**src/rtl/sakura_ctrl_pkg.sv**
```systemverilog
// Shared definitions for the control-FPGA host interface blocks.
// FSM encodings, default strobe timing and small sizing helpers.
package sakura_ctrl_pkg;

    typedef logic [1:0] rx_state_t;

    localparam rx_state_t IDLE    = 2'd0;
    localparam rx_state_t RD_LOW  = 2'd1;
    localparam rx_state_t RECOVER = 2'd2;

    localparam int DEF_RD_LOW_CYCLES  = 3;
    localparam int DEF_RD_HIGH_CYCLES = 4;

    function automatic int timer_bits(input int a, input int b);
        int m;
        m = (a > b) ? a : b;
        return (m < 2) ? 1 : $clog2(m);
    endfunction

endpackage

```
**src/rtl/sync_2ff.sv**
```systemverilog
// Generic two-flop synchroniser for signals entering a clock domain.
// Width and reset value are parameters so inactive levels can be preset.
module sync_2ff #(
    parameter int               WIDTH   = 1,
    parameter logic [WIDTH-1:0] RST_VAL = '0
) (
    input  logic             clk,
    input  logic             rst_n,
    input  logic [WIDTH-1:0] d,
    output logic [WIDTH-1:0] q
);

    logic [WIDTH-1:0] meta;

    always_ff @(posedge clk or negedge rst_n) begin
        if (!rst_n) begin
            meta <= RST_VAL;
            q    <= RST_VAL;
        end else begin
            meta <= d;
            q    <= meta;
        end
    end

endmodule

```
**src/rtl/usb_rx_ctrl.sv**
```systemverilog
// Drains bytes from an FT245-style USB port into the host-to-board FIFO.
// Generates the RDn strobe timing, honours FIFO FULL and counts bytes.
module usb_rx_ctrl
    import sakura_ctrl_pkg::*;
#(
    parameter int DATA_WIDTH     = 8,
    parameter int RD_LOW_CYCLES  = DEF_RD_LOW_CYCLES,
    parameter int RD_HIGH_CYCLES = DEF_RD_HIGH_CYCLES,
    parameter int CNT_WIDTH      = 16
) (
    input  logic                  WCLK,
    input  logic                  RSTn,
    input  logic                  ENABLE,
    input  logic                  USB_RXFn,
    input  logic [DATA_WIDTH-1:0] USB_D,
    output logic                  USB_RDn,
    output logic [DATA_WIDTH-1:0] FIFO_D,
    output logic                  FIFO_WE,
    input  logic                  FIFO_FULL,
    output logic                  BUSY,
    output logic [CNT_WIDTH-1:0]  RX_COUNT
);

    localparam int TW = timer_bits(RD_LOW_CYCLES, RD_HIGH_CYCLES);
    localparam logic [TW-1:0] LOW_LOAD  = TW'(RD_LOW_CYCLES - 1);
    localparam logic [TW-1:0] HIGH_LOAD = TW'(RD_HIGH_CYCLES - 1);

    rx_state_t             state;
    rx_state_t             state_nxt;
    logic [TW-1:0]         timer;
    logic [TW-1:0]         timer_nxt;
    logic                  rxf_s;
    logic                  timer_zero;
    logic                  start;
    logic                  rdn_nxt;
    logic                  we_nxt;
    logic [DATA_WIDTH-1:0] d_nxt;
    logic [CNT_WIDTH-1:0]  cnt_nxt;

    sync_2ff #(
        .WIDTH   (1),
        .RST_VAL (1'b1)
    ) u_rxf_sync (
        .clk   (WCLK),
        .rst_n (RSTn),
        .d     (USB_RXFn),
        .q     (rxf_s)
    );

    assign timer_zero = (timer == '0);
    // FULL is only consulted here, before a strobe begins
    assign start      = ENABLE && !rxf_s && !FIFO_FULL;
    assign BUSY       = (state != IDLE);

    always_ff @(posedge WCLK or negedge RSTn) begin
        if (!RSTn) begin
            state    <= IDLE;
            timer    <= '0;
            USB_RDn  <= 1'b1;
            FIFO_WE  <= 1'b0;
            FIFO_D   <= '0;
            RX_COUNT <= '0;
        end else begin
            state    <= state_nxt;
            timer    <= timer_nxt;
            USB_RDn  <= rdn_nxt;
            FIFO_WE  <= we_nxt;
            FIFO_D   <= d_nxt;
            RX_COUNT <= cnt_nxt;
        end
    end

    always_comb begin
        state_nxt = state;
        timer_nxt = timer;
        unique case (state)
            IDLE: begin
                if (start) begin
                    state_nxt = RD_LOW;
                    timer_nxt = LOW_LOAD;
                end
            end
            RD_LOW: begin
                if (timer_zero) begin
                    state_nxt = RECOVER;
                    timer_nxt = HIGH_LOAD;
                end else begin
                    timer_nxt = timer - TW'(1);
                end
            end
            RECOVER: begin
                if (timer_zero) begin
                    state_nxt = IDLE;
                end else begin
                    timer_nxt = timer - TW'(1);
                end
            end
            default: begin
                state_nxt = IDLE;
                timer_nxt = '0;
            end
        endcase
    end

    // The byte is captured on the last low cycle, as RDn is released
    always_comb begin
        rdn_nxt = USB_RDn;
        we_nxt  = 1'b0;
        d_nxt   = FIFO_D;
        cnt_nxt = RX_COUNT;
        unique case (state)
            IDLE: begin
                rdn_nxt = !start;
            end
            RD_LOW: begin
                if (timer_zero) begin
                    rdn_nxt = 1'b1;
                    we_nxt  = 1'b1;
                    d_nxt   = USB_D;
                    cnt_nxt = RX_COUNT + CNT_WIDTH'(1);
                end
            end
            default: begin
                rdn_nxt = 1'b1;
            end
        endcase
    end

endmodule

```
**config.mk**
```make
export PLATFORM = ihp-sg13g2
export DESIGN_NAME = usb_rx_ctrl
export DESIGN_NICKNAME = d
export VERILOG_FILES = /design/src/rtl/sakura_ctrl_pkg.sv /design/src/rtl/sync_2ff.sv /design/src/rtl/usb_rx_ctrl.sv
export SDC_FILE = /design/constraint.sdc
export NUM_CORES = 1
export LEC_CHECK = 0
export BUFFER_PORTS_ARGS = -buffer_cell sg13g2_buf_2
export CAP_MARGIN = 25
export CORE_MARGIN = 22
export CORE_UTILIZATION = 35
export CTS_CLUSTER_SIZE = 5
export DETAILED_ROUTE_END_ITERATION = 8
export PLACE_DENSITY = 0.59
export SLEW_MARGIN = 25
export SYNTH_ARGS = -nofsm -noshare
export SYNTH_HDL_FRONTEND = slang
export SYNTH_HIERARCHICAL = 1
export SYNTH_SLANG_ARGS = --single-unit
```
**constraint.sdc**
```tcl
create_clock -name WCLK -period 1.32 [get_ports WCLK]
set_clock_uncertainty 0.15 [all_clocks]
set_input_delay 0.33 -clock WCLK [delete_from_list [all_inputs] [get_ports WCLK]]
set_output_delay 0.33 -clock WCLK [all_outputs]
set_load 0.01 [all_outputs]
```
==> metrics, run 1 <==
layout cell share with drive strength beyond 1 a little under a third; Worst EP required 1.27 ns; Max-slew headroom between 80% and 90%; row count 21; Seq/Total Area, Yosys 64.6%; Worst Setup Start Kind flop; CP max FO 8; Fmax 0.812 GHz; crit path kind flop to flop; Die Y-Extent around 130 µm; most frequent cells in the layout 39 x buf_2, 32 x dfrbpq_1, 14 x xnor2_1, 14 x buf_1, 9 x buf_4; all-layer global routing usage a little under 4%; Switching Share between 20% and 30%; Inserted Diodes 0; Nets roughly 180; synth unique cells 25; Slowest-stage cell, CP dfrbpq_1; min cycle time layout approximately 1.2 ns; crit share post-route 93.3%; Num CTS Buffers 9; unrepaired setup endpoints after global routing no; Metal3 Resource Use GR 6.93%; placed cell count approximately 160; combinational share of power 21.9%; TNS Setup 0 ns; core area approximately 6600 µm²; PwrDens 941 nW/µm²; Post-Synthesis Cells 108; post-CTS sizing 0; vias in the first global route roughly 1000; # fillers roughly 390; ANT nets after route 0; Area Overhead vs Synth 23.5%; drt drc 0; CP most frequent cell buf_1; initial drt markers 26; largest net degree at the start of global routing 9; Seq cells post-synth 32; clock latency at the later pin of the worst-skew pair roughly 0.21 ns; CTS H-tree depth 3; final wirelength around 4200 µm; Metal4 Resource Use GR 0%; Mapped Area ~2400 µm²; outcome finished, final reports clean; max-cap viol count 0; crit path cell chain or2_2, nor4_2, buf_1, buf_1, nand2_1, xnor2_1; Via Count slightly above 900; GP Congestion 0.528; Worst-path clk slew ~0.04 ns; drt pass-1 iters 4; Worst-Margin Slew between 0.2 and 0.3 ns; Fin Hold WS around 0.044 ns; Clock Power Share roughly 16%; P_int 2.23 mW; Tapcells 0; full die area 16200 µm²; final hold viol count 0; CP top delay family simple AND/OR/NAND/NOR gates; NetSw 0.588 mW; die width ~130 µm; # IOs 40; hold buffer count at CTS 0; Slew Limit Fails 0; dpl hpwl 3370 µm; TritonCTS clock tree done; PortBufs 39; most used routing layer in global routing Metal2; Synth Net Count ~120; leakage power approximately 240 nW; Initial Util between 30% and 40%; maximum buffer depth of the clock tree 2; final setup violation count 0; root buffer cell buf_4; vias per cell between 5 and 6; wire per inst 24.9 µm; Final Non-Filler Cells around 170; top_reg_cell synth dfrbpq_1; GRT overflow 0; worst reg-to-reg setup slack about 0.09 ns; max-fanout violation count 0; Metal2 usage under 10%; Warnings, synthesis 4; WP data arrival ~1.2 ns; mean post-synth cell area roughly 22 µm²; Critical Path Max Stage Delay approximately 0.2 ns; first-pass GRT wire length ~6600 µm; CP Capture Type flop; CTS sink count 32; Buf/Inv on CP 2; # Post-CTS Setup Buffers 0; initial antenna violation count 0; maximum VDD drop 4940 µV; register share of total power around three fifths; most common cell after layout, fill and taps aside buf_2; min-delay worst type flop to flop
[area by class of cell]
| class | count | area (µm²) | share of cell area [%] |
|---|---|---|---|
| Inverter | 7 | 41.7 | 1.39 |
| Clock buffer | 9 | 131 | 4.36 |
| Multi-Input combinational cell | 67 | 800 | 26.7 |
| Sequential cell | 32 | 1570 | 52.3 |
| Timing Repair Buffer | 53 | 455 | 15.2 |
[power by group through the flow]
| stage | registers, mW | logic [mW] | clock network [mW] |
|---|---|---|---|
| final | 1.74 | 0.616 | 0.459 |
| after global routing | 1.77 | 0.681 | 0.518 |
| after CTS | 1.75 | 0.628 | 0.480 |
| after detailed placement | 1.76 | 0.632 | 0 |
| after global placement | 1.75 | 0.616 | 0 |
| after floorplan | 1.81 | 0.293 | 0 |
[per-stage QoR]
stage / setup slack, ns / power (mW) / util (%) / area [µm²]
detailed placement: 0.0950 / 2.39 / 43.5 / 2860
CTS: 0.0832 / 2.86 / 45.4 / 3000
global placement: 0.110 / 2.37 / 43.5 / 2860
finish: 0.0890 / 2.82 / 45.4 / 3000
global route: 0.000814 / 2.97 / 45.4 / 3000
floorplan: 0.120 / 2.10 / - / 2430
[final timing paths]
| check | start | end | depth (start not counted) |
|---|---|---|---|
| min in group asynchronous | RSTn | RX_COUNT[11] | 1 |
| max in group asynchronous | RSTn | RX_COUNT[1] | 2 |
| setup reg to reg | timer[0] | RX_COUNT[8] | 6 |
| hold reg to reg | u_rxf_sync/meta | u_rxf_sync/q | 0 |
| setup / recovery | timer[0] | RX_COUNT[8] | 6 |
| hold / removal | u_rxf_sync/meta | u_rxf_sync/q | 0 |
[worst reg2reg max path: cells and delay by family, from the launching register on]
family	cells	stage delay, ns
buf+inv	2	0.30
simple gates	3	0.37
xor+xnor	1	0.09
flops	1	0.20
[synthesized netlist by cell type (2+ instances only)]
master / count / area (µm²)
inv_1: 5 / 27.2
mux2_1: 8 / 145
or2_2: 2 / 21.8
inv_2: 2 / 14.5
o21ai_1: 4 / 36.3
xnor2_1: 14 / 203
nand2b_1: 4 / 36.3
a21oi_1: 3 / 27.2
nand4_1: 5 / 54.4
nor2b_1: 2 / 18.1
nand2_1: 6 / 43.5
nand3_1: 7 / 63.5
nand3b_1: 2 / 25.4
dfrbpq_1: 32 / 1570
xor2_1: 2 / 29.0
[registers in the layout, indices dropped and copies added, names as in the netlist]
name,cells
FIFO_D,8
USB_RDn,1
state,2
RX_COUNT,16
FIFO_WE,1
u_rxf_sync/meta,1
u_rxf_sync/q,1
timer,2
[routing by layer]
metal / routed length [µm] / part of all wire [%]
Metal5: 0 / 0
Metal3: 2120 / 51
Metal4: 60 / 1.4
Metal2: 1990 / 48
[kinds of logic (layout without fill, tap and decap cells)]
group | after synthesis | after routing | synth area share [%]
mux | 8 | 8 | 5.98
compound gates | 9 | 9 | 3.74
simple gates | 34 | 34 | 13.7
xor+xnor | 16 | 16 | 9.57
flops | 32 | 32 | 64.6
buf+inv | 9 | 69 | 2.39
(Power assumes the default switching activity.)
==> run 2: changes to the inputs <==
--- a/config.mk
+++ b/config.mk
@@ -11,7 +11,8 @@
 export CORE_UTILIZATION = 35
 export CTS_CLUSTER_SIZE = 5
 export DETAILED_ROUTE_END_ITERATION = 8
-export PLACE_DENSITY = 0.59
+export PLACE_DENSITY = 0.61
+export SETUP_SLACK_MARGIN = 0.3
 export SLEW_MARGIN = 25
 export SYNTH_ARGS = -nofsm -noshare
 export SYNTH_HDL_FRONTEND = slang
==> constraint.sdc (replaced) <==
create_clock -name WCLK -period 1.1 [get_ports WCLK]
set_clock_uncertainty 0.15 [all_clocks]
set_input_delay 0.275 -clock WCLK [delete_from_list [all_inputs] [get_ports WCLK]]
set_output_delay 0.275 -clock WCLK [all_outputs]
set_load 0.01 [all_outputs]
==> run 2 against run 1 <==
The run now ends with negative setup slack unresolved. Sequential share of layout area down 13 points. Design area increased by 35%. Cell count up 35%. Sequential cell count did not move. Critical path type unchanged. Critical endpoint is now RX_COUNT[12]. Largest cell class unchanged. Largest power group unchanged.
==> metrics, run 2 (same netlist as run 1, synthesis figures left out) <==
Final Core Density 61.4% (+16 points); post-route setup slack -0.0406 ns (-0.130 ns); failing checks negative setup slack; WP data arrival 1.09 ns (-0.09 ns); most common cell after layout, fill and taps aside buf_1; Nets 237 (+30%); ANT nets after route 0 (unchanged); Worst Hold Launch u_rxf_sync/meta; largest net degree at the start of global routing 9 (unchanged); crit path cell chain or2_2, nor4_2, buf_8, nand4_1, xnor2_1; Area after DPL 3000 µm² (+4.6%); min-delay worst type flop to flop; Die Y-Extent 127 µm (unchanged); routed wl Metal4 41 µm (-32%); Metal3 Wirelength 2230 µm (+4.9%); wire per inst 23.6 µm (-4.9%); Worst-path clk slew 0.04 ns (about the same); drt pass-1 iters 4 (unchanged); Slowest-stage cell, CP dfrbpq_2; first-pass GRT wire length 7760 µm (+18%); TritonCTS clock tree done; Slew Limit Fails 0 (unchanged); PwrDens 1040 nW/µm² (+10%); TNS Setup -0.412 ns (-0.412 ns); maximum buffer depth of the clock tree 2 (unchanged); Worst Setup Start Kind flop; final wirelength 5360 µm (+28%); Worst EP required 1.05 ns (-0.22 ns); die width 127 µm (unchanged); Via Count 1156 (+25%); final setup violation count 17 (+17); layout cell share with drive strength beyond 1 48.5% (+17 points); Initial Util 36.8% (unchanged); number of flip-flops under the largest register name 16 (unchanged); CTS sink count 32 (unchanged); Max-slew headroom 90.9% (+1.7 points); Critical R2R Capture RX_COUNT[12]; Worst-Margin Slew 0.229 ns (-0.0426 ns); maximum VDD drop 4940 µV (about the same); FF-to-FF path depth 5 (-1); crit share post-route 104% (+10 points); outcome complete, but fails checks; PortBufs 39 (unchanged); worst reg-to-reg setup slack -0.04 ns (-0.13 ns); Num CTS Buffers 9 (unchanged); min cycle time layout 1.14 ns (-0.0904 ns); Fmax 0.877 GHz (+7.9%); root buffer cell buf_4; wl on Metal2 3090 µm (+55%); row count 21 (unchanged); vias in the first global route 1194 (+14%); initial drt markers 37 (+42%); core area 6590 µm² (unchanged); max-fanout violation count 0 (unchanged); R2R Path Start timer[0]; leakage power 200 nW (-17%); dpl hpwl 3540 µm (+5.0%); full die area 16200 µm² (unchanged); initial antenna violation count 0 (unchanged); # fillers 328 (-17%); all-layer global routing usage 4.48% (+0.52 points); largest register by flop count RX_COUNT; # IOs 40 (unchanged); Critical Path Max Stage Delay 0.19 ns (about the same); GP Congestion 0.546 (+3.4%); crit path kind flop to flop; hold path depth 0 (unchanged); GRT overflow 0 (unchanged); top flop regs RX_COUNT: 16 flops, FIFO_D: 8 flops; Tapcells 0 (unchanged); final hold viol count 0 (unchanged); CP max FO 8 (unchanged); CTS H-tree depth 3 (unchanged); CP Capture Type flop; drt drc 0 (unchanged); Inserted Diodes 0 (unchanged); Seq. cell area 1600 µm² (+2.2%); most frequent cells in the layout 48 x buf_1, 31 x buf_2, 30 x buf_8, 19 x dfrbpq_2, 14 x xnor2_1; Area Overhead vs Synth 66.9%; final instance area 4050 µm² (+35%); Multi-input gate area 853 µm² (+6.6%); vias per cell 5.09 (-7.7%); unrepaired setup endpoints after global routing yes; clock latency at the later pin of the worst-skew pair 0.22 ns (about the same); Worst Hold End u_rxf_sync/q; max-cap viol count 0 (unchanged)
## run 2: how the worst max path moves through the flow
stage,start,endpoint,slack (ns),cells after the start
global route,state[1],RX_COUNT[12],-0.10,5
global placement,state[1],RX_COUNT[15],-0.02,5
detailed placement,state[1],RX_COUNT[8],-0.03,6
finish,timer[0],RX_COUNT[12],-0.04,5
CTS,state[1],RX_COUNT[15],-0.04,5
floorplan,timer[0],RX_COUNT[15],-0.08,4
## run 2: power by group
part / total [mW] / switching, mW / internal (mW)
clock network: 0.630 / 0.281 / 0.350
logic: 1.47 / 0.546 / 0.922
registers: 2.10 / 0.0928 / 2.00
total: 4.20 / 0.919 / 3.28
## run 2: stage by stage
stage               hold slack (ns)  total power [mW]  setup WS, ns  std cells
finish                       0.0462              4.20       -0.0406        227
global route                 0.0491              4.38        -0.100        227
detailed placement           0.0372              2.95       -0.0281        169
floorplan                    0.0336              2.55       -0.0762        108
CTS                         0.00279              3.91       -0.0366        207
global placement             0.0348              2.93       -0.0157        169
## run 2: critical path: cells and delay by family, from the launching register on
kind                   cells  cell delay [ns]
XOR/XNOR                   1             0.12
buffers and inverters      1             0.13
flip-flops                 1             0.19
AND/OR/NAND/NOR            3             0.44
## run 2: final cells by class
cell class	count	area share, %
Clock buffer	14	4.12
Inverter	7	1.21
Multi-Input combinational cell	67	21.1
Sequential cell	32	39.6
Timing Repair Buffer	107	34.0
## run 2: routing by layer
metal	vias to the layer above	share of wire, %	GRT usage [%]
Metal1	627	-	-
Metal2	520	58	11.4
Metal3	9	42	7.04
Metal4	0	0.76	0
Metal5	-	0	0
## run 2: repair_timing
| item | 4_1_cts | 5_1_grt |
|---|---|---|
| pin swaps | 6 | 8 |
| hold buffers | 0 | 1 |
| endpoints found under the hold margin | 0 | 1 |
| resized for setup | 50 | 24 |
| setup buffers | 24 | 19 |
| endpoints found under the setup margin | 57 | 57 |
==> run 3: changes to the inputs <==
--- a/config.mk
+++ b/config.mk
@@ -12,6 +12,7 @@
 export CTS_CLUSTER_SIZE = 5
 export DETAILED_ROUTE_END_ITERATION = 8
 export PLACE_DENSITY = 0.61
+export REMOVE_ABC_BUFFERS = 1
 export SETUP_SLACK_MARGIN = 0.3
 export SLEW_MARGIN = 25
 export SYNTH_ARGS = -nofsm -noshare
==> run 3 against run 2 <==
Non-clock buffer count rose by 1. Worst hold slack improved by 0.0058 ns. Setup slack improved by 0.012 ns. Largest power group unchanged. Critical path depth did not move. Design area fell by 2.6%. Total power fell by 4.9%. The flow still finishes with violations (negative setup slack). Via count fell by 3.3%. Sequential share of layout area rose by 0.96 points. Cell count fell by 1.8%. Fmax rose by 1.0%. Sequential power barely moved. Highest routed layer unchanged. Sequential cell count did not move.
==> metrics, run 3 (same netlist as run 1, synthesis figures left out) <==
Inserted Diodes 0 (unchanged); root buffer cell buf_4; unrepaired setup endpoints after global routing yes; Slowest-stage cell, CP dfrbpq_1; most frequent cells in the layout 44 x buf_1, 34 x buf_2, 28 x buf_8, 17 x dfrbpq_2, 15 x dfrbpq_1; min-delay worst type flop to flop; Critical R2R Capture RX_COUNT[15]; final hold viol count 0 (unchanged); Area Overhead vs Synth 62.5%; R2R Path Start timer[0]; GP Congestion 0.534 (-2.2%); failing checks negative setup slack; Worst-path clk slew 0.04 ns (about the same); total chip power 3.99 mW (-4.9%); TritonCTS clock tree done; Fin Hold WS 0.0519 ns (+0.00578 ns); CP max FO 8 (unchanged); largest net degree at the start of global routing 9 (unchanged); outcome complete, but fails checks; Critical Path Start timer[0]; min cycle time layout 1.13 ns (-0.0117 ns); post-route setup slack -0.0289 ns (+0.0117 ns); max-cap viol count 0 (unchanged); Max-slew headroom 92.2% (+1.4 points); Worst Hold End u_rxf_sync/q; Initial Util 36.8% (unchanged); Worst Setup Start Kind flop; Tapcells 0 (unchanged); drt drc 0 (unchanged); initial antenna violation count 0 (unchanged); Final Non-Filler Cells 223 (-1.8%); FF-to-FF path depth 5 (unchanged); Num CTS Buffers 9 (unchanged); Slew Limit Fails 0 (unchanged); drt pass-1 iters 3 (-1); CP Capture Type flop; crit path cell chain or2_2, nor4_2, buf_4, nand4_1, xnor2_1; die width 127 µm (unchanged); largest register by flop count RX_COUNT; Fmax 0.886 GHz (+1.0%); all-layer global routing usage 4.58% (+0.10 points); leakage power 205 nW (+2.5%); core area 6590 µm² (unchanged); CTS H-tree depth 3 (unchanged); CTS sink count 32 (unchanged); final wirelength 5100 µm (-5.0%); hold path depth 0 (unchanged); Worst-Margin Slew 0.195 ns (-0.0347 ns); WP data arrival 1.07 ns (-0.02 ns); Via Count 1118 (-3.3%); GRT overflow 0 (unchanged); wire per inst 22.8 µm (-3.3%); first-pass GRT wire length 7790 µm (+0.37%); Worst Hold Launch u_rxf_sync/meta; dpl hpwl 3490 µm (-1.5%); most common cell after layout, fill and taps aside buf_1; full die area 16200 µm² (unchanged); crit path kind flop to flop; maximum VDD drop 16700 µV (+240%); max-fanout violation count 0 (unchanged); row count 21 (unchanged); ANT nets after route 0 (unchanged); number of flip-flops under the largest register name 16 (unchanged); Worst EP required 1.04 ns (about the same); worst reg-to-reg setup slack -0.03 ns (about the same); clock latency at the later pin of the worst-skew pair 0.21 ns (about the same); pre-CTS setup slack -0.0339 ns (-0.00577 ns); # IOs 40 (unchanged); PortBufs 39 (unchanged); top flop regs RX_COUNT: 16 flops, FIFO_D: 8 flops; Die Y-Extent 127 µm (unchanged); maximum buffer depth of the clock tree 2 (unchanged); crit share post-route 103% (-1.1 points); vias in the first global route 1179 (-1.3%); Critical Path Max Stage Delay 0.18 ns (about the same); vias per cell 5.01 (-1.6%); initial drt markers 24 (-35%); final setup violation count 7 (-10); layout cell share with drive strength beyond 1 48.0% (-0.48 points); Nets 238 (+0.42%); placed cell count 168 (-0.59%); PwrDens 1010 nW/µm² (-2.4%)
-- run 3: changes by cell type in the layout (fill, tap and decap cells not counted), moves of 2 or more --
| cell | previous run | this run |
|---|---|---|
| buf_1 | 48 | 44 |
| buf_2 | 31 | 34 |
| buf_8 | 30 | 28 |
| dfrbpq_1 | 13 | 15 |
| dfrbpq_2 | 19 | 17 |
-- run 3: repair_timing --
item	CTS	global route
pin swaps	14	12
hold buffers	0	1
resized for setup	52	23
setup endpoints to repair	57	57
hold endpoints to repair	0	1
setup buffers	32	13
-- run 3: worst max-delay path: cells and delay by family (launching register included) --
family,cells,cell delay [ns]
AND/OR/NAND/NOR,3,0.42
XOR/XNOR,1,0.12
flip-flops,1,0.18
buffers and inverters,1,0.15
-- run 3: through the flow --
stage	util (%)	setup TNS, ns	cell area (µm²)
after detailed placement	45.4	-0.160	2990
after global routing	59.8	-0.867	3940
final	59.8	-0.0660	3940
after floorplan	-	-0.815	2410
after global placement	45.4	-0.0471	2990
after CTS	56.2	-0.0967	3700
-- run 3: how the worst max path moves through the flow --
stage | end | slack, ns
3_5_place_dp | RX_COUNT[15] | -0.03
4_1_cts | BUSY | -0.03
2_1_floorplan | RX_COUNT[14] | -0.10
5_1_grt | RX_COUNT[15] | -0.08
3_3_place_gp | RX_COUNT[8] | -0.01
6_report | RX_COUNT[15] | -0.03
-- run 3: area by class of cell --
class | count | area [µm²]
multi-input cells | 67 | 846
inverters | 7 | 49.0
flip-flops and latches | 32 | 1600
clock buffers | 9 | 131
repair buffers | 108 | 1320
fillers | 336 | 2650
-- run 3: routing by layer --
metal	vias to the layer above	track usage (%)	routed length, µm
Metal1	625	-	-
Metal2	489	12.0	2990
Metal3	4	6.93	2100
Metal4	0	0	11
Metal5	-	0	0
-- run 3: where the power goes --
group / internal [mW] / switching (mW) / total (mW)
clock: 0.298 / 0.251 / 0.549
combinational: 0.834 / 0.505 / 1.34
sequential: 2.01 / 0.0958 / 2.10
